This run uses the IHP SG13G2 PDK with a modified .lib file. The gates' delay, capacitance and power values were changed, so the results differ from those of the original IHP SG13G2. The other PDK files (.lef, .gds, wire RC) are unchanged.

[src/rtl/alu_pkg.sv]
// Shared types and defaults for the ALU writeback slice.
// Widths, op encodings and the buffered entry layout.
package alu_pkg;

    localparam int DEF_DATA_W = 32;
    localparam int DEF_ADDR_W = 5;
    localparam int DEF_CNT_W  = 16;

    localparam int DEF_ENTRY_W = DEF_DATA_W + 1 + DEF_ADDR_W;

    typedef enum logic [3:0] {
        ALU_ADD = 4'b0000,
        ALU_SUB = 4'b0010
    } alu_op_e;

    typedef enum logic [1:0] {
        OCC_EMPTY = 2'd0,
        OCC_ONE   = 2'd1,
        OCC_FULL  = 2'd2
    } occ_e;

    typedef struct packed {
        logic [DEF_DATA_W-1:0] data;
        logic                  zero;
        logic [DEF_ADDR_W-1:0] rd;
    } wb_entry_t;

endpackage

[src/rtl/alu_wb_fifo2.sv]
// Two-entry FIFO with occupancy FSM.
// Head is zeroed while empty so consumers never see stale data.
module alu_wb_fifo2
    import alu_pkg::*;
#(
    parameter int WIDTH = DEF_ENTRY_W
) (
    input  logic             clk,
    input  logic             reset,
    input  logic             in_valid,
    output logic             in_ready,
    input  logic [WIDTH-1:0] in_entry,
    output logic             head_valid,
    input  logic             head_ready,
    output logic [WIDTH-1:0] head_entry
);

    occ_e             occ;
    logic             wr_ptr;
    logic             rd_ptr;
    logic [WIDTH-1:0] mem [2];
    logic             push;
    logic             pop;

    assign in_ready   = (occ != OCC_FULL) && !reset;
    assign head_valid = (occ != OCC_EMPTY);
    assign push       = in_valid && in_ready;
    assign pop        = head_valid && head_ready;
    assign head_entry = head_valid ? mem[rd_ptr] : '0;

    // Entry storage; contents only matter while occupied.
    always_ff @(posedge clk) begin
        if (push) begin
            mem[wr_ptr] <= in_entry;
        end
    end

    // Occupancy state and pointers; reset discards everything buffered.
    always_ff @(posedge clk) begin
        if (reset) begin
            occ    <= OCC_EMPTY;
            wr_ptr <= 1'b0;
            rd_ptr <= 1'b0;
        end else begin
            if (push) begin
                wr_ptr <= !wr_ptr;
            end
            if (pop) begin
                rd_ptr <= !rd_ptr;
            end
            unique case (occ)
                OCC_EMPTY: begin
                    if (push) begin
                        occ <= OCC_ONE;
                    end
                end
                OCC_ONE: begin
                    if (push && !pop) begin
                        occ <= OCC_FULL;
                    end else if (pop && !push) begin
                        occ <= OCC_EMPTY;
                    end
                end
                OCC_FULL: begin
                    if (pop) begin
                        occ <= OCC_ONE;
                    end
                end
                default: occ <= OCC_EMPTY;
            endcase
        end
    end

endmodule

[src/rtl/alu_writeback_stage.sv]
// Registered writeback stage after the ALU datapath.
// Buffers results and tracks retired count and zero flag.
module alu_writeback_stage
    import alu_pkg::*;
#(
    parameter int DATA_W = DEF_DATA_W,
    parameter int ADDR_W = DEF_ADDR_W,
    parameter int CNT_W  = DEF_CNT_W
) (
    input  logic              clk,
    input  logic              reset,
    input  logic              in_valid,
    output logic              in_ready,
    input  logic [DATA_W-1:0] in_result,
    input  logic              in_zero,
    input  logic [ADDR_W-1:0] in_rd,
    output logic              wb_valid,
    input  logic              wb_ready,
    output logic [DATA_W-1:0] wb_data,
    output logic [ADDR_W-1:0] wb_rd,
    output logic              wb_we,
    output logic              zero_flag,
    output logic [CNT_W-1:0]  retired_count
);

    localparam int EW = DATA_W + 1 + ADDR_W;

    logic [EW-1:0] in_entry;
    logic [EW-1:0] head_entry;
    logic          head_zero;
    logic          pop;

    assign in_entry = {in_result, in_zero, in_rd};
    assign {wb_data, head_zero, wb_rd} = head_entry;

    alu_wb_fifo2 #(
        .WIDTH(EW)
    ) u_fifo (
        .clk       (clk),
        .reset     (reset),
        .in_valid  (in_valid),
        .in_ready  (in_ready),
        .in_entry  (in_entry),
        .head_valid(wb_valid),
        .head_ready(wb_ready),
        .head_entry(head_entry)
    );

    assign pop   = wb_valid && wb_ready;
    assign wb_we = wb_valid && (wb_rd != '0);

    // Retire bookkeeping: every pop, x0 writes included, counts.
    always_ff @(posedge clk) begin
        if (reset) begin
            zero_flag     <= 1'b0;
            retired_count <= '0;
        end else if (pop) begin
            zero_flag     <= head_zero;
            retired_count <= retired_count + CNT_W'(1);
        end
    end

endmodule
[config.mk]
export PLATFORM = ihp-sg13g2
export DESIGN_NAME = alu_writeback_stage
export DESIGN_NICKNAME = d
export VERILOG_FILES = /design/src/rtl/alu_pkg.sv /design/src/rtl/alu_wb_fifo2.sv /design/src/rtl/alu_writeback_stage.sv
export SDC_FILE = /design/constraint.sdc
export NUM_CORES = 1
export LEC_CHECK = 0
export BUFFER_PORTS_ARGS = -buffer_cell sg13g2_buf_2
export CAP_MARGIN = 20
export CORE_MARGIN = 18
export CORE_UTILIZATION = 50
export DETAILED_ROUTE_END_ITERATION = 6
export GPL_ROUTABILITY_DRIVEN = 0
export GPL_TIMING_DRIVEN = 0
export LIB_FILES = /design/modified/sg13g2_stdcell_typ_1p20V_25C.lib
export PLACE_DENSITY = 0.75
export SLEW_MARGIN = 20
export SYNTH_ARGS = -nofsm -noshare
export SYNTH_HDL_FRONTEND = slang
export SYNTH_HIERARCHICAL = 1
export SYNTH_SLANG_ARGS = --single-unit
[constraint.sdc]
create_clock -name clk -period 1.4 [get_ports clk]
set_input_delay 0.21 -clock clk [delete_from_list [all_inputs] [get_ports clk]]
set_output_delay 0.21 -clock clk [all_outputs]
set_load 0.01 [all_outputs]
[ihp-sg13g2_excerpts/config.mk]
# From ihp-sg13g2/config.mk (excerpt)
# A value set with ?= is a default, which the design's own settings replace.
export DONT_USE_CELLS += \
sg13g2_lgcp_1 \
sg13g2_sighold \
sg13g2_slgcp_1 \
sg13g2_dfrbp_2
export CORE_MARGIN ?= 17.5
export PLACE_DENSITY ?= 0.65
export MIN_ROUTING_LAYER    ?= Metal2
export MAX_ROUTING_LAYER    ?= Metal5
[ihp-sg13g2_excerpts/tech.lef]
# From ihp-sg13g2/lef/sg13g2_tech.lef (excerpt)
LAYER Metal2
  TYPE ROUTING ;
  DIRECTION VERTICAL ;
  PITCH 0.48 ;
  WIDTH 0.20 ;
END Metal2
LAYER Metal3
  TYPE ROUTING ;
  DIRECTION HORIZONTAL ;
  PITCH 0.42 ;
  WIDTH 0.20 ;
END Metal3
LAYER Metal4
  TYPE ROUTING ;
  DIRECTION VERTICAL ;
  PITCH 0.48 ;
  WIDTH 0.20 ;
END Metal4
LAYER Metal5
  TYPE ROUTING ;
  DIRECTION HORIZONTAL ;
  PITCH 0.42 ;
  WIDTH 0.20 ;
END Metal5
# From ihp-sg13g2/lef/sg13g2_stdcell.lef (excerpt)
SITE CoreSite
  CLASS CORE ;
  SIZE 0.48 BY 3.78 ;
END CoreSite
[ihp-sg13g2_excerpts/setRC.tcl]
# From ihp-sg13g2/setRC.tcl (excerpt)
# Resistance in kohm and capacitance in pF, per um of wire. Final timing uses extracted values instead.
set_layer_rc -layer Metal2 -resistance 2.53519E-03 -capacitance 1.69121E-04
set_layer_rc -layer Metal3 -resistance 1.54329E-03 -capacitance 1.82832E-04
set_layer_rc -layer Metal4 -resistance 6.31424E-04 -capacitance 1.66454E-04
set_layer_rc -layer Metal5 -resistance 6.84051E-04 -capacitance 8.57431E-05
set_wire_rc -signal -resistance 2.07259E-03 -capacitance 1.73072E-04
set_wire_rc -clock -resistance 2.48603E-03 -capacitance 1.44812E-04
[ihp-sg13g2_excerpts/modified/cells.lib]
/* modified .lib (not the original values) */
/* An excerpt, not the whole library; the values are the modified ones that the flow read. Cells:
   for some kinds of gate, the type with the most instances after synthesis of run 1. It also covers
   part of the worst setup path after layout of run 1. Some of that path's arcs have their delay
   table, with only the index points near the path's slews and loads. The other tables are samples,
   cut to their first index points. Everything else is left out. */
/* /design/modified/sg13g2_stdcell_typ_1p20V_25C.lib (modified) */
library (sg13g2_stdcell_typ_1p20V_25C) {
  delay_model : table_lookup;
  capacitive_load_unit (1,pf);
  leakage_power_unit : "1pW";
  time_unit : "1ns";
  voltage_unit : "1V";
  input_threshold_pct_fall : 50;
  input_threshold_pct_rise : 50;
  nom_voltage : 1.2;
  output_threshold_pct_fall : 50;
  output_threshold_pct_rise : 50;
  slew_lower_threshold_pct_fall : 20;
  slew_lower_threshold_pct_rise : 20;
  slew_upper_threshold_pct_fall : 80;
  slew_upper_threshold_pct_rise : 80;
  power_lut_template (POWER_7x7ds1) {
    variable_1 : input_transition_time;
    variable_2 : total_output_net_capacitance;
  }
  lu_table_template (TIMING_DELAY_7x7ds1) {
    variable_1 : input_net_transition;
    variable_2 : total_output_net_capacitance;
  }
  power_lut_template (passive_POWER_7x1ds1) {
    variable_1 : input_transition_time;
  }
  cell (sg13g2_a21oi_1) {
    area : 9.072;
    cell_leakage_power : 207.203;
    pin (Y) {
      direction : "output";
      function : "!((A1*A2)+B1)";
      max_capacitance : 0.3;
      timing () {
        related_pin : "A1";
        timing_sense : negative_unate;
        timing_type : combinational;
        cell_fall (TIMING_DELAY_7x7ds1) {
          index_1 ("0.0186, 0.0966");
          index_2 ("0.001, 0.0234, 0.039");
          values ( \
            "0.0197436, 0.0671385, 0.0991515", \
            "0.0343163, 0.0881435, 0.120445" \
          );
        }
      }
      internal_power () {
        related_pin : "B1";
        rise_power (POWER_7x7ds1) {
          index_1 ("0.0186, 0.0966, 0.174");
          index_2 ("0.001, 0.0234");
          values ( \
            "0.00297645, 0.00357032", \
            "0.00289756, 0.00324001", \
            "0.00310195, 0.00313841" \
          );
        }
      }
    }
    pin (A1) {
      direction : "input";
      capacitance : 0.00295364;
      rise_capacitance : 0.0029262;
      fall_capacitance : 0.00298108;
    }
    pin (A2) {
      direction : "input";
      capacitance : 0.0029885;
      rise_capacitance : 0.0030339;
      fall_capacitance : 0.0029431;
    }
    pin (B1) {
      direction : "input";
      capacitance : 0.00282072;
      rise_capacitance : 0.00288982;
      fall_capacitance : 0.00275163;
    }
  }
  cell (sg13g2_and2_1) {
    area : 9.072;
    cell_leakage_power : 335.768;
    pin (X) {
      direction : "output";
      function : "(A*B)";
      max_capacitance : 0.3;
      timing () {
        related_pin : "B";
        timing_sense : positive_unate;
        timing_type : combinational;
        cell_fall (TIMING_DELAY_7x7ds1) {
          index_1 ("0.0186, 0.0966");
          index_2 ("0.001, 0.0234, 0.039");
          values ( \
            "0.0553003, 0.106168, 0.137716", \
            "0.0876293, 0.139515, 0.171193" \
          );
        }
      }
    }
    pin (A) {
      direction : "input";
      capacitance : 0.00244086;
      rise_capacitance : 0.0024426;
      fall_capacitance : 0.00243911;
    }
    pin (B) {
      direction : "input";
      capacitance : 0.00243468;
      rise_capacitance : 0.00248592;
      fall_capacitance : 0.00238343;
    }
  }
  cell (sg13g2_buf_1) {
    area : 7.2576;
    cell_leakage_power : 158.856;
    pin (X) {
      direction : "output";
      function : "A";
      max_capacitance : 0.3;
    }
    pin (A) {
      direction : "input";
      capacitance : 0.00228602;
      rise_capacitance : 0.00231566;
      fall_capacitance : 0.00225639;
    }
  }
  cell (sg13g2_buf_2) {
    area : 9.072;
    pin (X) {
      direction : "output";
      function : "A";
      max_capacitance : 0.6;
      timing () {
        related_pin : "A";
        timing_sense : positive_unate;
        timing_type : combinational;
        cell_fall (TIMING_DELAY_7x7ds1) {
          index_1 ("0.0186, 0.0966, 0.174");
          index_2 ("0.001, 0.0468, 0.078, 0.1296");
          values ( \
            "0.0482277, 0.0968287, 0.124588, 0.169996", \
            "0.0768897, 0.126518, 0.154344, 0.199725", \
            "0.0957338, 0.146867, 0.174814, 0.220186" \
          );
        }
      }
    }
    pin (A) {
      direction : "input";
      capacitance : 0.00264545;
      rise_capacitance : 0.00268963;
      fall_capacitance : 0.00260128;
    }
  }
  cell (sg13g2_dfrbpq_1) {
    area : 48.9888;
    cell_leakage_power : 1189.5;
    pin (Q) {
      direction : "output";
      function : "IQ";
      max_capacitance : 0.3;
      timing () {
        related_pin : "CLK";
        timing_sense : non_unate;
        timing_type : rising_edge;
        cell_fall (TIMING_DELAY_7x7ds1) {
          index_1 ("0.0186, 0.0966");
          index_2 ("0.001, 0.0234");
          values ( \
            "0.0802282, 0.108741", \
            "0.0997849, 0.128364" \
          );
        }
      }
    }
    pin (CLK) {
      direction : "input";
      capacitance : 0.00229883;
      rise_capacitance : 0.00246456;
      fall_capacitance : 0.00210549;
      internal_power () {
        rise_power (passive_POWER_7x1ds1) {
          index_1 ("0.0186, 0.0966, 0.174");
          values ( \
            "0.0166807, 0.0160974, 0.0161372" \
          );
        }
      }
    }
    pin (D) {
      direction : "input";
      capacitance : 0.00117828;
      rise_capacitance : 0.00116991;
      fall_capacitance : 0.00118667;
    }
    pin (RESET_B) {
      direction : "input";
      capacitance : 0.00422193;
      rise_capacitance : 0.00423017;
      fall_capacitance : 0.00421506;
    }
    ff (IQ,IQN) {
      clear : "RESET_B'";
      clocked_on : "CLK";
      next_state : "D";
    }
  }
  cell (sg13g2_inv_1) {
    area : 5.4432;
    cell_leakage_power : 124.116;
    pin (Y) {
      direction : "output";
      function : "!(A)";
      max_capacitance : 0.3;
      timing () {
        related_pin : "A";
        timing_sense : negative_unate;
        timing_type : combinational;
        cell_rise (TIMING_DELAY_7x7ds1) {
          index_1 ("0.0186, 0.0966, 0.174");
          index_2 ("0.001, 0.0234");
          values ( \
            "0.0108993, 0.0449954", \
            "0.0211117, 0.0675109", \
            "0.0262134, 0.0853459" \
          );
        }
      }
    }
    pin (A) {
      direction : "input";
      capacitance : 0.00252336;
      rise_capacitance : 0.0025689;
      fall_capacitance : 0.00247782;
    }
  }
  cell (sg13g2_mux2_1) {
    area : 18.144;
    cell_leakage_power : 436.02;
    pin (X) {
      direction : "output";
      function : "(!S*A0)+(S*A1)";
      max_capacitance : 0.3;
      timing () {
        related_pin : "A0";
        timing_sense : positive_unate;
        timing_type : combinational;
        cell_rise (TIMING_DELAY_7x7ds1) {
          index_1 ("0.0186, 0.0966");
          index_2 ("0.001, 0.0234");
          values ( \
            "0.0419918, 0.0795274", \
            "0.0608677, 0.0985802" \
          );
        }
      }
      internal_power () {
        related_pin : "S";
        rise_power (POWER_7x7ds1) {
          index_1 ("0.0186, 0.0966");
          index_2 ("0.001, 0.0234, 0.039");
          values ( \
            "0.0158843, 0.0165504, 0.0165985", \
            "0.0157245, 0.0163568, 0.016459" \
          );
        }
      }
    }
    pin (A0) {
      direction : "input";
      capacitance : 0.00269713;
      rise_capacitance : 0.00273832;
      fall_capacitance : 0.00265594;
    }
    pin (A1) {
      direction : "input";
      capacitance : 0.00279807;
      rise_capacitance : 0.00283909;
      fall_capacitance : 0.00275705;
    }
    pin (S) {
      direction : "input";
      capacitance : 0.0048988;
      rise_capacitance : 0.00494369;
      fall_capacitance : 0.00485391;
    }
  }
  cell (sg13g2_nand2_1) {
    area : 7.2576;
    cell_leakage_power : 165.741;
    pin (Y) {
      direction : "output";
      function : "!(A*B)";
      max_capacitance : 0.3;
      timing () {
        related_pin : "A";
        timing_sense : negative_unate;
        timing_type : combinational;
        cell_rise (TIMING_DELAY_7x7ds1) {
          index_1 ("0.0186, 0.0966");
          index_2 ("0.001, 0.0234");
          values ( \
            "0.0195375, 0.0746999", \
            "0.0375868, 0.111381" \
          );
        }
      }
    }
    pin (A) {
      direction : "input";
      capacitance : 0.00331882;
      rise_capacitance : 0.00336679;
      fall_capacitance : 0.00327085;
    }
    pin (B) {
      direction : "input";
      capacitance : 0.00342484;
      rise_capacitance : 0.00356043;
      fall_capacitance : 0.00328923;
    }
  }
  cell (sg13g2_nor2_1) {
    area : 7.2576;
    cell_leakage_power : 184.09;
    pin (Y) {
      direction : "output";
      function : "!(A+B)";
      max_capacitance : 0.3;
    }
    pin (A) {
      direction : "input";
      capacitance : 0.00331434;
      rise_capacitance : 0.00328328;
      fall_capacitance : 0.00334541;
    }
    pin (B) {
      direction : "input";
      capacitance : 0.00318178;
      rise_capacitance : 0.00326212;
      fall_capacitance : 0.00310142;
    }
  }
  cell (sg13g2_nor4_1) {
    area : 10.8864;
    pin (Y) {
      direction : "output";
      function : "!(A+B+C+D)";
      max_capacitance : 0.3;
      timing () {
        related_pin : "D";
        timing_sense : negative_unate;
        timing_type : combinational;
        cell_rise (TIMING_DELAY_7x7ds1) {
          index_1 ("0.0186, 0.0966");
          index_2 ("0.001, 0.0234");
          values ( \
            "0.0463336, 0.221445", \
            "0.0622313, 0.238004" \
          );
        }
      }
    }
    pin (A) {
      direction : "input";
      capacitance : 0.00325556;
      rise_capacitance : 0.00321812;
      fall_capacitance : 0.00329299;
    }
    pin (B) {
      direction : "input";
      capacitance : 0.00327327;
      rise_capacitance : 0.00326332;
      fall_capacitance : 0.00328321;
    }
    pin (C) {
      direction : "input";
      capacitance : 0.00323984;
      rise_capacitance : 0.00325493;
      fall_capacitance : 0.00322474;
    }
    pin (D) {
      direction : "input";
      capacitance : 0.00308752;
      rise_capacitance : 0.00318766;
      fall_capacitance : 0.0029874;
    }
  }
  cell (sg13g2_o21ai_1) {
    area : 9.072;
    cell_leakage_power : 179.829;
    pin (Y) {
      direction : "output";
      function : "!((A1+A2)*B1)";
      max_capacitance : 0.3;
      timing () {
        related_pin : "A1";
        timing_sense : negative_unate;
        timing_type : combinational;
        cell_rise (TIMING_DELAY_7x7ds1) {
          index_1 ("0.0186, 0.0966");
          index_2 ("0.001, 0.0234");
          values ( \
            "0.035426, 0.118522", \
            "0.0505346, 0.135697" \
          );
        }
      }
    }
    pin (A1) {
      direction : "input";
      capacitance : 0.00370871;
      rise_capacitance : 0.0038106;
      fall_capacitance : 0.00360681;
    }
    pin (A2) {
      direction : "input";
      capacitance : 0.00367466;
      rise_capacitance : 0.00388029;
      fall_capacitance : 0.00346903;
    }
    pin (B1) {
      direction : "input";
      capacitance : 0.00353059;
      rise_capacitance : 0.00362958;
      fall_capacitance : 0.0034316;
    }
  }
  cell (sg13g2_or3_1) {
    area : 12.7008;
    cell_leakage_power : 268.231;
    pin (X) {
      direction : "output";
      function : "(A+B+C)";
      max_capacitance : 0.3;
      timing () {
        related_pin : "A";
        timing_sense : positive_unate;
        timing_type : combinational;
        cell_rise (TIMING_DELAY_7x7ds1) {
          index_1 ("0.0186, 0.0966");
          index_2 ("0.001, 0.0234");
          values ( \
            "0.040025, 0.0819621", \
            "0.065374, 0.107556" \
          );
        }
      }
    }
    pin (A) {
      direction : "input";
      capacitance : 0.0022051;
      rise_capacitance : 0.00221409;
      fall_capacitance : 0.00219611;
    }
    pin (B) {
      direction : "input";
      capacitance : 0.00214849;
      rise_capacitance : 0.00217972;
      fall_capacitance : 0.00211725;
    }
    pin (C) {
      direction : "input";
      capacitance : 0.00204262;
      rise_capacitance : 0.00212448;
      fall_capacitance : 0.00196076;
    }
  }
  cell (sg13g2_tiehi) {
    area : 7.2576;
    cell_leakage_power : 76.0666;
    pin (L_HI) {
      direction : "output";
      function : "1";
    }
  }
  cell (sg13g2_xnor2_1) {
    area : 14.5152;
    cell_leakage_power : 309.68;
    pin (Y) {
      direction : "output";
      function : "!(A^B)";
      max_capacitance : 0.3;
      timing () {
        related_pin : "A";
        timing_sense : non_unate;
        timing_type : combinational;
        cell_rise (TIMING_DELAY_7x7ds1) {
          index_1 ("0.0186, 0.0966, 0.174");
          index_2 ("0.001, 0.0234");
          values ( \
            "0.0380773, 0.13049", \
            "0.0573565, 0.153008", \
            "0.069333, 0.172457" \
          );
        }
      }
    }
    pin (A) {
      direction : "input";
      capacitance : 0.00624019;
      rise_capacitance : 0.00627703;
      fall_capacitance : 0.00620335;
    }
    pin (B) {
      direction : "input";
      capacitance : 0.00564802;
      rise_capacitance : 0.00567167;
      fall_capacitance : 0.00562438;
    }
  }
}
# results with the modified .lib
# --- Use of the excerpt's cells after synthesis of run 1 ---
synth_cells_by_type:
  columns: ["cell", "n", "total_area_um2"]
  rows:
  - ["dfrbpq_1", 98, 4800.9]
  - ["mux2_1", 80, 1451.5]
  - ["nand2_1", 45, 326.6]
  - ["a21oi_1", 42, 381.0]
  - ["nor2_1", 22, 159.7]
  - ["buf_1", 11, 79.8]
  - ["xnor2_1", 7, 101.6]
  - ["buf_2", 6, 54.4]
  - ["inv_1", 5, 27.2]
  - ["nor4_1", 3, 32.7]
  - ["o21ai_1", 3, 27.2]
  - ["or3_1", 2, 25.4]
  - ["and2_1", 2, 18.1]
  - ["tiehi", 2, 14.5]
  - ["other types (14)", 77, 874.5]
  - ["all cells", 405, 8375.2]

# --- Cell delays on the worst setup path of the routed design of run 1 ---
# With extracted wires. A load is pins plus wire; the timer also models wire resistance, so a delay can differ from the table's value at that load.
layout_path_start:
  kind: "register to output"
  launch_clock_arrival_ns: 0.2496
layout_path_arcs:
  columns: ["cell", "pins", "edges", "input_wire_delay_ns", "input_slew_ns", "load_pF", "arc_delay_ns", "out_arrival_ns"]
  rows:
  - ["dfrbpq_1", "CLK->Q", "rise->fall", 0.0000, 0.0247, 0.0024, 0.0836, 0.3332]
  - ["buf_1", "A->X", "fall->fall", 0.0000, 0.0095, 0.0117, 0.0593, 0.3925]
  - ["buf_1", "A->X", "fall->fall", 0.0001, 0.0351, 0.0136, 0.0717, 0.4644]
  - ["buf_2", "A->X", "fall->fall", 0.0002, 0.0402, 0.0524, 0.1095, 0.5740]
  - ["buf_2", "A->X", "fall->fall", 0.0005, 0.0704, 0.0164, 0.0837, 0.6583]
  - ["buf_2", "A->X", "fall->fall", 0.0002, 0.0302, 0.0437, 0.0975, 0.7560]
  - ["nand2_1", "A->Y", "fall->rise", 0.0003, 0.0626, 0.0040, 0.0386, 0.7949]
  - ["a21oi_1", "A1->Y", "rise->fall", 0.0000, 0.0298, 0.0094, 0.0398, 0.8348]
  - ["nor4_1", "D->Y", "fall->rise", 0.0001, 0.0361, 0.0040, 0.0737, 0.9086]
  - ["nand2b_1", "B->Y", "rise->fall", 0.0000, 0.0854, 0.0028, 0.0570, 0.9656]
  - ["and2_1", "B->X", "fall->fall", 0.0000, 0.0322, 0.0034, 0.0663, 1.0319]
  - ["buf_2", "A->X", "fall->fall", 0.0000, 0.0206, 0.0129, 0.0616, 1.0935]
layout_path_end:
  arrival_time_ns: 1.0936
  required_time_ns: 1.1900
  slack_ns: 0.0964

# results with the modified .lib
==> run metrics, run 1 <==
Inst Count DP 623; Synth cell types 28; final net count 688; Worst Slack Setup Final 0.0964 ns; grt ovf 0; WL/cell 24.1 um; PwrDens 958 mW/mm2; FF+latch area 0.00480 mm2; Cell Area, Synth 0.00838 mm2; vias in the first global route 3,716; # Taps 0; final setup TNS 0 ns; Worst Reg2Reg Path Length in Cells 12; crit-path cells buf_1 > buf_1 > buf_2 > buf_2 > buf_2 > nand2_1 > a21oi_1 > nor4_1 > nand2b_1 > and2_1 > buf_2; DR DRC count 0; Port-buffer cells 98; Synth area leaders dfrbpq_1, mux2_1, a21oi_1; status finished with violations; critical path depth 11; FF-to-FF Start u_fifo/occ[1]; highest clock rate 0.767 GHz; sequential fraction of design power 68.0%; Ports 99; CP max-delay cell buf_2; R2R setup slack 0.25 ns; 1st-iter DRT viols 147; Inserted Diodes 0; final std cells w/o fill 658; Clock transition at path regs 0.02 ns; Metal3 wire length 6790 um; Die Area 0.0274 mm2; synthesis-to-layout area growth 27.2%; most frequent cell after synthesis dfrbpq_1; clock share of power 20.3%; Vias 3,410; gr usage total 8.05%; cell family with most CP delay buffers and inverters; CP peak stage delay 0.11 ns; Clock Skews 0.00449 ns; leakage dissipation 648 nW; FP Rows 34; Vias/cell 5.18; Crit Reg-Reg Endpoint retired_count[9]; switching portion of total power 11.8%; hold_buf cts 0; Hold Path Class primary input to register; Hold Path Origin reset; First-pass DRT Iterations 4; Highest Signal Layer Metal4; Finish-stage setup viols 0; required time of the critical path 1.19 ns; post-synthesis sequential area ratio 57.3%; Fin. Hold Viols 0; worst-margin pin slew 0.359 ns; Setup crit end wb_we; placed cell areas 0.0101 mm2; multi-input combinational cell area 0.00326 mm2; Metal4 WL 263 um; worst skew pair latency 0.25 ns; Avg Inst Size Synth 20.7 um2; Peak VDD IR 12,000 uV; worst hold slack 0.0547 ns; Crit path top cell by count buf_2; global-route wire length before repair 24,600 um; CTS sink count 98; chip width 165 um; Synth area leader dfrbpq_1; startpoint types register; pre-CTS WS -0.123 ns; CTS tree done; failing checks max-fanout violations; Main synth FF type dfrbpq_1; NetSw 0.00121 W; H-tree levels 4; CP max FO 8; synth warn 4; Fillers 830; internal power 0.00900 W; Starting Density 50.5%; final cell area excluding filler cells 0.0107 mm2; Metal2 WL 8790 um; RSZ-0062 raised after global routing no; CTS Root Cell buf_4; chip height 165 um; largest net degree at the start of global routing 17; Buf+Inv Stages, Crit Path 6; CTS max path bufs 2; cell count after synthesis 405; proportion of layout cells with a drive suffix above 1 21.0%; CP Capture Type output pin; max-cap violation count 0; Comb pwr share 11.7%; Final period util 93.1%; initial antenna violation count 0; Seq cells post-synth 98; max-fanout violation count 1; Slew headroom 85.7%; Routed Antenna Nets 0; commonest cells in the netlist dfrbpq_1, mux2_1, nand2_1, a21oi_1, nand2b_1; WP data arrival 1.09 ns; Worst Setup Path Type register to output pin; Core Region 0.0166 mm2; min Tclk post-route 1.30 ns; Final Max Slew Viols 0; WL final 15,800 um; share of Yosys cell area claimed by the top area cell type 57.3%; cts bufs inserted 17; post-DP HPWL 12,700 um
worst register-to-register path, delay by kind of cell, from the launching register on:
kind	cells	stage delay (ns)
xor+xnor	1	0.09
simple gates	4	0.30
buf+inv	7	0.57
flops	1	0.12
power groups by stage:
stage                     Combinational (W)  Sequential [W]  Clock (W)
after detailed placement            0.00118         0.00699          0
after global routing                0.00129         0.00698    0.00222
final                               0.00119         0.00694    0.00208
after CTS                           0.00119         0.00695    0.00212
after global placement              0.00112         0.00696          0
after floorplan                    0.000833         0.00693          0
metrics by stage:
stage	total power, W	utilization [%]
6_report	0.0102	64.2
4_1_cts	0.0103	64.1
3_5_place_dp	0.00817	61.1
3_3_place_gp	0.00809	60.0
5_1_grt	0.0105	64.2
2_1_floorplan	0.00776	-
final cells by class:
class                           instances  area share, %
Sequential cell                        98           45.1
Multi-Input combinational cell        277           30.6
Timing Repair Buffer                  126           10.4
Tie cell                               98           6.68
Clock buffer                           17           3.68
Buffer                                 23           2.61
Clock inverter                         14          0.715
Inverter                                5          0.255
layer usage:
metal	GRT usage [%]	up-vias
Metal1	-	1852
Metal4	0	0
Metal2	21.0	1522
Metal5	0	-
Metal3	12.2	36
flip-flops by register name, indices dropped and copies added, names as in the netlist, named ones only:
name and flops:
u_fifo/mem 76, u_fifo/rd_ptr 1, retired_count 16, zero_flag 1
u_fifo/occ 2, u_fifo/wr_ptr 1
how the worst min path moves through the flow:
stage	endpoint	slack, ns	cells past startpoint
final	u_fifo/rd_ptr	0.05	2
after global routing	u_fifo/occ[1]	0.04	2
after CTS	u_fifo/rd_ptr	0.05	2
after detailed placement	u_fifo/mem[1][9]	0.16	1
after global placement	zero_flag	0.16	2
after floorplan	u_fifo/wr_ptr	0.15	2
cells by family (layout without fill, tap and decap cells):
group / count (synthesis) / after routing / share of synthesized area, %
AND/OR/NAND/NOR: 138 / 138 / 14.3
XOR/XNOR: 13 / 13 / 2.25
buffers and inverters: 28 / 185 / 3.62
AO/OA/AOI/OAI: 46 / 46 / 5.00
flip-flops: 98 / 98 / 57.3
other: 2 / 98 / 0.173
multiplexers: 80 / 80 / 17.3
timing repair:
action                                 CTS  global route
resized for setup                        2             4
setup buffers                            4             0
setup endpoints to repair               10             2
endpoints found under the hold margin    0             0
gates cloned                             0             0
pin swaps                                1             0
cell usage in the layout (no fill, tap or decap), types with 2 or more instances in the layout:
master      n
and2_1      2
a21oi_1    42
nand3_1     4
buf_4       3
nor3_2      2
nor2_1     22
nor4_1      3
tiehi      98
xor2_1      6
nand4_1     5
nand2_1    45
inv_1      19
or3_1       2
buf_8      22
nand2b_1   41
dfrbpq_1   98
buf_1      33
buf_2     108
nor2b_1     4
nor3_1      3
xnor2_1     7
mux2_1     80
o21ai_1     3
Note: power is estimated with default switching activity, not from simulation.
==> run 2: changes to the inputs <==
--- a/config.mk
+++ b/config.mk
@@ -5,15 +5,17 @@
 export SDC_FILE = /design/constraint.sdc
 export NUM_CORES = 1
 export LEC_CHECK = 0
+export ABC_AREA = 1
 export BUFFER_PORTS_ARGS = -buffer_cell sg13g2_buf_2
 export CAP_MARGIN = 20
 export CORE_MARGIN = 18
 export CORE_UTILIZATION = 50
+export CTS_BUF_LIST = sg13g2_buf_8
 export DETAILED_ROUTE_END_ITERATION = 6
 export GPL_ROUTABILITY_DRIVEN = 0
 export GPL_TIMING_DRIVEN = 0
 export LIB_FILES = /design/modified/sg13g2_stdcell_typ_1p20V_25C.lib
-export PLACE_DENSITY = 0.75
+export PLACE_DENSITY = 0.78
 export SLEW_MARGIN = 20
 export SYNTH_ARGS = -nofsm -noshare
 export SYNTH_HDL_FRONTEND = slang
==> constraint.sdc (replaced) <==
create_clock -name clk -period 1.1 [get_ports clk]
set_input_delay 0.165 -clock clk [delete_from_list [all_inputs] [get_ports clk]]
set_output_delay 0.165 -clock clk [all_outputs]
set_load 0.01 [all_outputs]
# results with the modified .lib
==> run metrics, run 2 <==
hold_buf cts 0 (unchanged); 1st-iter DRT viols 152 (was 147); proportion of layout cells with a drive suffix above 1 20.3% (was 21.0%); final std cells w/o fill 812 (was 658); DR DRC count 0 (unchanged); most frequent cells in the layout a21oi_1, buf_2, nor2_1, tiehi, dfrbpq_1 (was buf_2, dfrbpq_1, tiehi, mux2_1, nand2_1); Slew headroom 92.1% (was 85.7%); WL final 17,400 um (was 15,800 um); Metal2 WL 9930 um (was 8790 um); max-cap violation count 0 (unchanged); Metal4 WL 163 um (was 263 um); CTS tree done (unchanged); synth warn 4 (unchanged); Hold Path Class primary input to register (unchanged); CTS sink count 98 (unchanged); worst-margin pin slew 0.198 ns (was 0.359 ns); # Taps 0 (unchanged); Vias/cell 5.01 (was 5.18); post-synthesis sequential area ratio 56.7% (was 57.3%); Die Area 0.0276 mm2 (was 0.0274 mm2); Main synth FF type dfrbpq_1 (unchanged); Largest regs u_fifo/mem: 76 flops, retired_count: 16 flops, u_fifo/occ: 2 flops (unchanged); cell count after synthesis 542 (was 405); required time of the critical path 0.94 ns (was 1.19 ns); largest net degree at the start of global routing 17 (unchanged); grt ovf 0 (unchanged); cts bufs inserted 17 (unchanged); global-route wire length before repair 27,600 um (was 24,600 um); Peak VDD IR 12,800 uV (was 12,000 uV); chip width 166 um (was 165 um); Routed Antenna Nets 0 (unchanged); Final Max Slew Viols 0 (unchanged); Finish-stage setup viols 0 (unchanged); Ports 99 (unchanged); commonest cells in the netlist a21oi_1, nor2_1, dfrbpq_1, nand2_1, inv_1 (was dfrbpq_1, mux2_1, nand2_1, a21oi_1, nand2b_1); R2R setup slack 0.08 ns (was 0.25 ns); Inst Count DP 765 (was 623); number of flip-flops in the largest register 76 (unchanged); Inserted Diodes 0 (unchanged); CP Capture Type output pin (unchanged); Synth area leader dfrbpq_1 (unchanged); Cell Area, Synth 0.00846 mm2 (was 0.00838 mm2); Worst Setup Path Type register to output pin (unchanged); Seq cells post-synth 98 (unchanged); commonest non-fill, non-tap cell in the layout a21oi_1 (was buf_2); Vias 4,069 (was 3,410); Fin. Hold Viols 0 (unchanged); post-synthesis xor/xnor area fraction 0% (was 2.25%); Synth area leaders dfrbpq_1, a21oi_1, nor2_1 (was dfrbpq_1, mux2_1, a21oi_1); Port-buffer cells 98 (unchanged); failing checks max-fanout violations (unchanged); chip height 166 um (was 165 um); leakage dissipation 632 nW (was 648 nW); Clock Skews 0.00347 ns (was 0.00449 ns); post-synthesis compound-gate area fraction 13.6% (was 5.00%); min Tclk post-route 1.02 ns; status finished with violations (unchanged); Simple-Gate Fraction of Synth Area 20.2% (was 14.3%); WL/cell 21.4 um (was 24.1 um); placed cell areas 0.0103 mm2 (was 0.0101 mm2); worst hold slack 0.0906 ns (was 0.0547 ns); CTS max path bufs 2 (unchanged); CP max FO 8 (unchanged); max-fanout violation count 1 (unchanged); initial antenna violation count 0 (unchanged); Avg Inst Size Synth 15.6 um2 (was 20.7 um2); highest clock rate 0.976 GHz; mux share of post-synthesis cell area 0% (was 17.3%); worst skew pair latency 0.18 ns (was 0.25 ns); most frequent cell after synthesis a21oi_1 (was dfrbpq_1); Metal3 wire length 7260 um (was 6790 um); Final period util 93.1%; Starting Density 50.8% (was 50.5%); CTS Root Cell buf_8 (was buf_4); Core Region 0.0167 mm2 (was 0.0166 mm2); startpoint types register (unchanged); share of Yosys cell area claimed by the top area cell type 56.7% (was 57.3%); FP Rows 34 (unchanged); final cell area excluding filler cells 0.0109 mm2 (was 0.0107 mm2); H-tree levels 4 (unchanged); final core occ 65.6% (was 64.2%); Synth cell types 19 (was 28); First-pass DRT Iterations 4 (unchanged); Clock transition at path regs 0.02 ns (about the same); final setup TNS 0 ns (unchanged); final net count 842 (was 688); WP data arrival 0.86 ns (was 1.09 ns); largest register by flop count u_fifo/mem (unchanged); main combinational cell family by area after synthesis simple AND/OR/NAND/NOR gates (was multiplexers); PwrDens 1130 mW/mm2 (was 958 mW/mm2); gr usage total 8.74% (was 8.05%); post-DP HPWL 13,400 um (was 12,700 um); vias in the first global route 4,265 (was 3,716); synthesis-to-layout area growth 29.1% (was 27.2%)
==> run 2: power breakdown <==
part	internal (W)	switching, W
Combinational	0.000572	0.000495
Clock	0.00188	0.000849
Sequential	0.00838	0.000219
==> run 2: through the flow <==
| stage | setup WS (ns) | total power, W |
|---|---|---|
| after detailed placement | -0.253 | 0.00968 |
| after CTS | 0.00188 | 0.0124 |
| after floorplan | 0.0314 | 0.00926 |
| after global placement | -0.184 | 0.00958 |
| after global routing | -0.00286 | 0.0127 |
| final | 0.0754 | 0.0124 |
==> run 2: cell type report <==
type,count,area [um2]
clock buffers,17,401
clock inverters,14,76.2
inverters,66,367
plain buffers,30,421
tie cells,98,711
multi-input cells,345,2870
fillers,871,5730
repair buffers,144,1270
flip-flops and latches,98,4800
==> run 2: final timing paths <==
check / startpoint / end / cells after the start
max reg2reg: u_fifo/occ[0] / retired_count[7] / 17
min: in_result[15] / u_fifo/mem[1][21] / 3
max: register / wb_data[10] / 8
min reg2reg: u_fifo/rd_ptr / register / 1
==> run 2: critical path, cell delays in order (launching register included) <==
cell,delay (ns)
dfrbpq_1,0.10
inv_1,0.02
buf_2,0.07
buf_2,0.11
buf_1,0.10
buf_2,0.12
nand2_1,0.05
a21oi_1,0.04
buf_2,0.07
==> run 2: cells by family after synthesis <==
logic type,Yosys count
compound gates,126
buf+inv,97
flops,98
other cells,2
simple gates,219
==> run 2: repair_timing <==
action | CTS | global route
setup buffers | 12 | 5
pin swaps | 5 | 3
endpoints found under the setup margin | 25 | 26
resized for setup | 11 | 6
==> run 2: per-layer routing <==
layer,vias up,share of wire (%),track usage (%)
Metal1,2222,-,-
Metal2,1809,57,23.3
Metal3,38,42,13.0
Metal4,0,0.94,0
Metal5,-,0,0
==> run 3: changes to the inputs <==
--- a/config.mk
+++ b/config.mk
@@ -9,13 +9,13 @@
 export BUFFER_PORTS_ARGS = -buffer_cell sg13g2_buf_2
 export CAP_MARGIN = 20
 export CORE_MARGIN = 18
-export CORE_UTILIZATION = 50
+export CORE_UTILIZATION = 51
 export CTS_BUF_LIST = sg13g2_buf_8
 export DETAILED_ROUTE_END_ITERATION = 6
 export GPL_ROUTABILITY_DRIVEN = 0
 export GPL_TIMING_DRIVEN = 0
 export LIB_FILES = /design/modified/sg13g2_stdcell_typ_1p20V_25C.lib
-export PLACE_DENSITY = 0.78
+export PLACE_DENSITY = 0.79
 export SLEW_MARGIN = 20
 export SYNTH_ARGS = -nofsm -noshare
 export SYNTH_HDL_FRONTEND = slang
# results with the modified .lib
==> run metrics, run 3 (synthesis gave the netlist of run 2 again) <==
status finished with violations (unchanged); failing checks max-fanout violations (unchanged); FF+latch area 0.00480 mm2 (unchanged); critical path depth 15 (was 8); Metal3 wire length 7250 um (was 7260 um); worst hold slack 0.0947 ns (was 0.0906 ns); post-DP HPWL 14,100 um (was 13,400 um); min Tclk post-route 1.01 ns (was 1.02 ns); max-cap violation count 0 (unchanged); CP max FO 8 (unchanged); required time of the critical path 1.21 ns (was 0.94 ns); leakage dissipation 578 nW (was 632 nW); Metal2 WL 9770 um (was 9930 um); hold_buf cts 0 (unchanged); max-fanout violation count 1 (unchanged); largest register by flop count u_fifo/mem (unchanged); worst-margin pin slew 0.220 ns (was 0.198 ns); Buf+Inv Stages, Crit Path 5 (was 6); Peak VDD IR 10,700 uV (was 12,800 uV); number of cells on the worst hold path 3 (unchanged); Inserted Diodes 0 (unchanged); Worst Slack Setup Final 0.0892 ns (was 0.0754 ns); global-route wire length before repair 27,800 um (was 27,600 um); crit-path cells nor2_2 > buf_8 > buf_2 > inv_2 > nand2_2 > inv_2 > nand2_2 > nor4_2 > nand2_2 > nor4_2 > nand2_2 > nor2_2 > a21oi_1 > inv_1 > nor2b_2 (was inv_1 > buf_2 > buf_2 > buf_1 > buf_2 > nand2_1 > a21oi_1 > buf_2); CTS sink count 98 (unchanged); pre-CTS WS -0.271 ns (was -0.253 ns); worst skew pair latency 0.17 ns (was 0.18 ns); Largest regs u_fifo/mem: 76 flops, retired_count: 16 flops, u_fifo/occ: 2 flops (unchanged); chip height 165 um (was 166 um); PwrDens 1150 mW/mm2 (was 1130 mW/mm2); First-pass DRT Iterations 4 (unchanged); Crit path top cell by count nand2_2 (was buf_2); H-tree levels 4 (unchanged); CTS Root Cell buf_8 (unchanged); Metal4 WL 455 um (was 163 um); Core Region 0.0160 mm2 (was 0.0167 mm2); Starting Density 52.9% (was 50.8%); final net count 830 (was 842); Worst Reg2Reg Path Length in Cells 15 (was 17); WP data arrival 1.12 ns (was 0.86 ns); Worst Setup Path Type register to register (was register to output pin); CTS tree done (unchanged); Vias/cell 5.11 (was 5.01); initial antenna violation count 0 (unchanged); Fillers 832 (was 871); cts bufs inserted 17 (unchanged); Final Max Slew Viols 0 (unchanged); Port-buffer cells 98 (unchanged); multi-input combinational cell area 0.00288 mm2 (was 0.00287 mm2); proportion of layout cells with a drive suffix above 1 20.8% (was 20.3%); most frequent cells in the layout a21oi_1, buf_2, nor2_1, tiehi, dfrbpq_1 (unchanged); startpoint types register (unchanged); chip width 165 um (was 166 um); Finish-stage setup viols 0 (unchanged); Final period util 91.9% (was 93.1%); 1st-iter DRT viols 227 (was 152); grt ovf 0 (unchanged); CP peak stage delay 0.11 ns (was 0.12 ns); Clock transition at path regs 0.02 ns (about the same); Hold Path Class primary input to register (unchanged); vias in the first global route 4,327 (was 4,265); CP Capture Type register (was output pin); commonest non-fill, non-tap cell in the layout a21oi_1 (unchanged); cell family with most CP delay simple AND/OR/NAND/NOR gates (was buffers and inverters); Ports 99 (unchanged); largest net degree at the start of global routing 17 (unchanged); WL final 17,500 um (was 17,400 um); # Taps 0 (unchanged); synthesis-to-layout area growth 27.9% (was 29.1%); gr usage total 9.00% (was 8.74%); Die Area 0.0272 mm2 (was 0.0276 mm2); Fin. Hold Viols 0 (unchanged); Clock Skews 0.00364 ns (was 0.00347 ns); highest clock rate 0.989 GHz (was 0.976 GHz); CTS max path bufs 2 (unchanged); CP max-delay cell dfrbpq_2 (was buf_2); Vias 4,087 (was 4,069); DR DRC count 0 (unchanged); FP Rows 33 (was 34); RSZ-0062 raised after global routing yes; Slew headroom 91.2% (was 92.1%); Routed Antenna Nets 0 (unchanged); WL/cell 21.8 um (was 21.4 um); number of flip-flops in the largest register 76 (unchanged)
==> run 3: cell types whose count changed in the layout (fill, tap and decap cells not counted), sizes merged <==
cell	previous run	this run
buf	191	179
==> run 3: area by class of cell <==
cell class,count,share of cell area [%]
multi-input cells,345,26.6
plain buffers,30,3.84
repair buffers,132,10.9
flip-flops and latches,98,44.4
tie cells,98,6.57
clock buffers,17,3.70
clock inverters,14,0.704
inverters,66,3.39
==> run 3: repair_timing <==
| item | 4_1_cts | 5_1_grt |
|---|---|---|
| setup buffers | 4 | 1 |
| setup endpoints to repair | 25 | 23 |
| pin swaps | 8 | 5 |
| cloned | 0 | 0 |
| gates resized for setup | 13 | 6 |
| hold endpoints to repair | 0 | 0 |
==> run 3: worst min-delay path, delay by kind of cell <==
| family | cells | cell delay, ns |
|---|---|---|
| AOI/OAI and AO/OA | 1 | 0.02 |
| buffers and inverters | 2 | 0.06 |
==> run 3: metal layers <==
layer | global-route usage, % | part of all wire (%)
Metal2 | 23.5 | 56
Metal5 | 0 | 0
Metal3 | 13.3 | 41
Metal4 | 0.373 | 2.6
==> run 3: worst paths after layout <==
check,start,endpoint,slack (ns)
min,in_result[28],u_fifo/mem[1][34],0.09
min reg2reg,u_fifo/rd_ptr,register,0.14
max,u_fifo/occ[0],retired_count[15],0.09
max reg2reg,u_fifo/occ[0],retired_count[15],0.09
==> run 3: power breakdown <==
part           switching, W  internal (W)
combinational      0.000496      0.000568
clock              0.000848       0.00188
sequential         0.000225       0.00838
total               0.00157        0.0108
==> run 3: metrics by stage <==
stage / cells / power (W) / TNS [ns] / utilization [%] / instance area, um2
after floorplan: 638 / 0.00926 / 0 / - / 9160
after global placement: 736 / 0.00958 / -0.744 / 62.9 / 10000
after detailed placement: 765 / 0.00969 / -1.19 / 64.2 / 10300
after CTS: 799 / 0.0124 / 0 / 67.6 / 10800
after global routing: 800 / 0.0128 / -0.00481 / 67.7 / 10800
final: 800 / 0.0124 / 0 / 67.7 / 10800
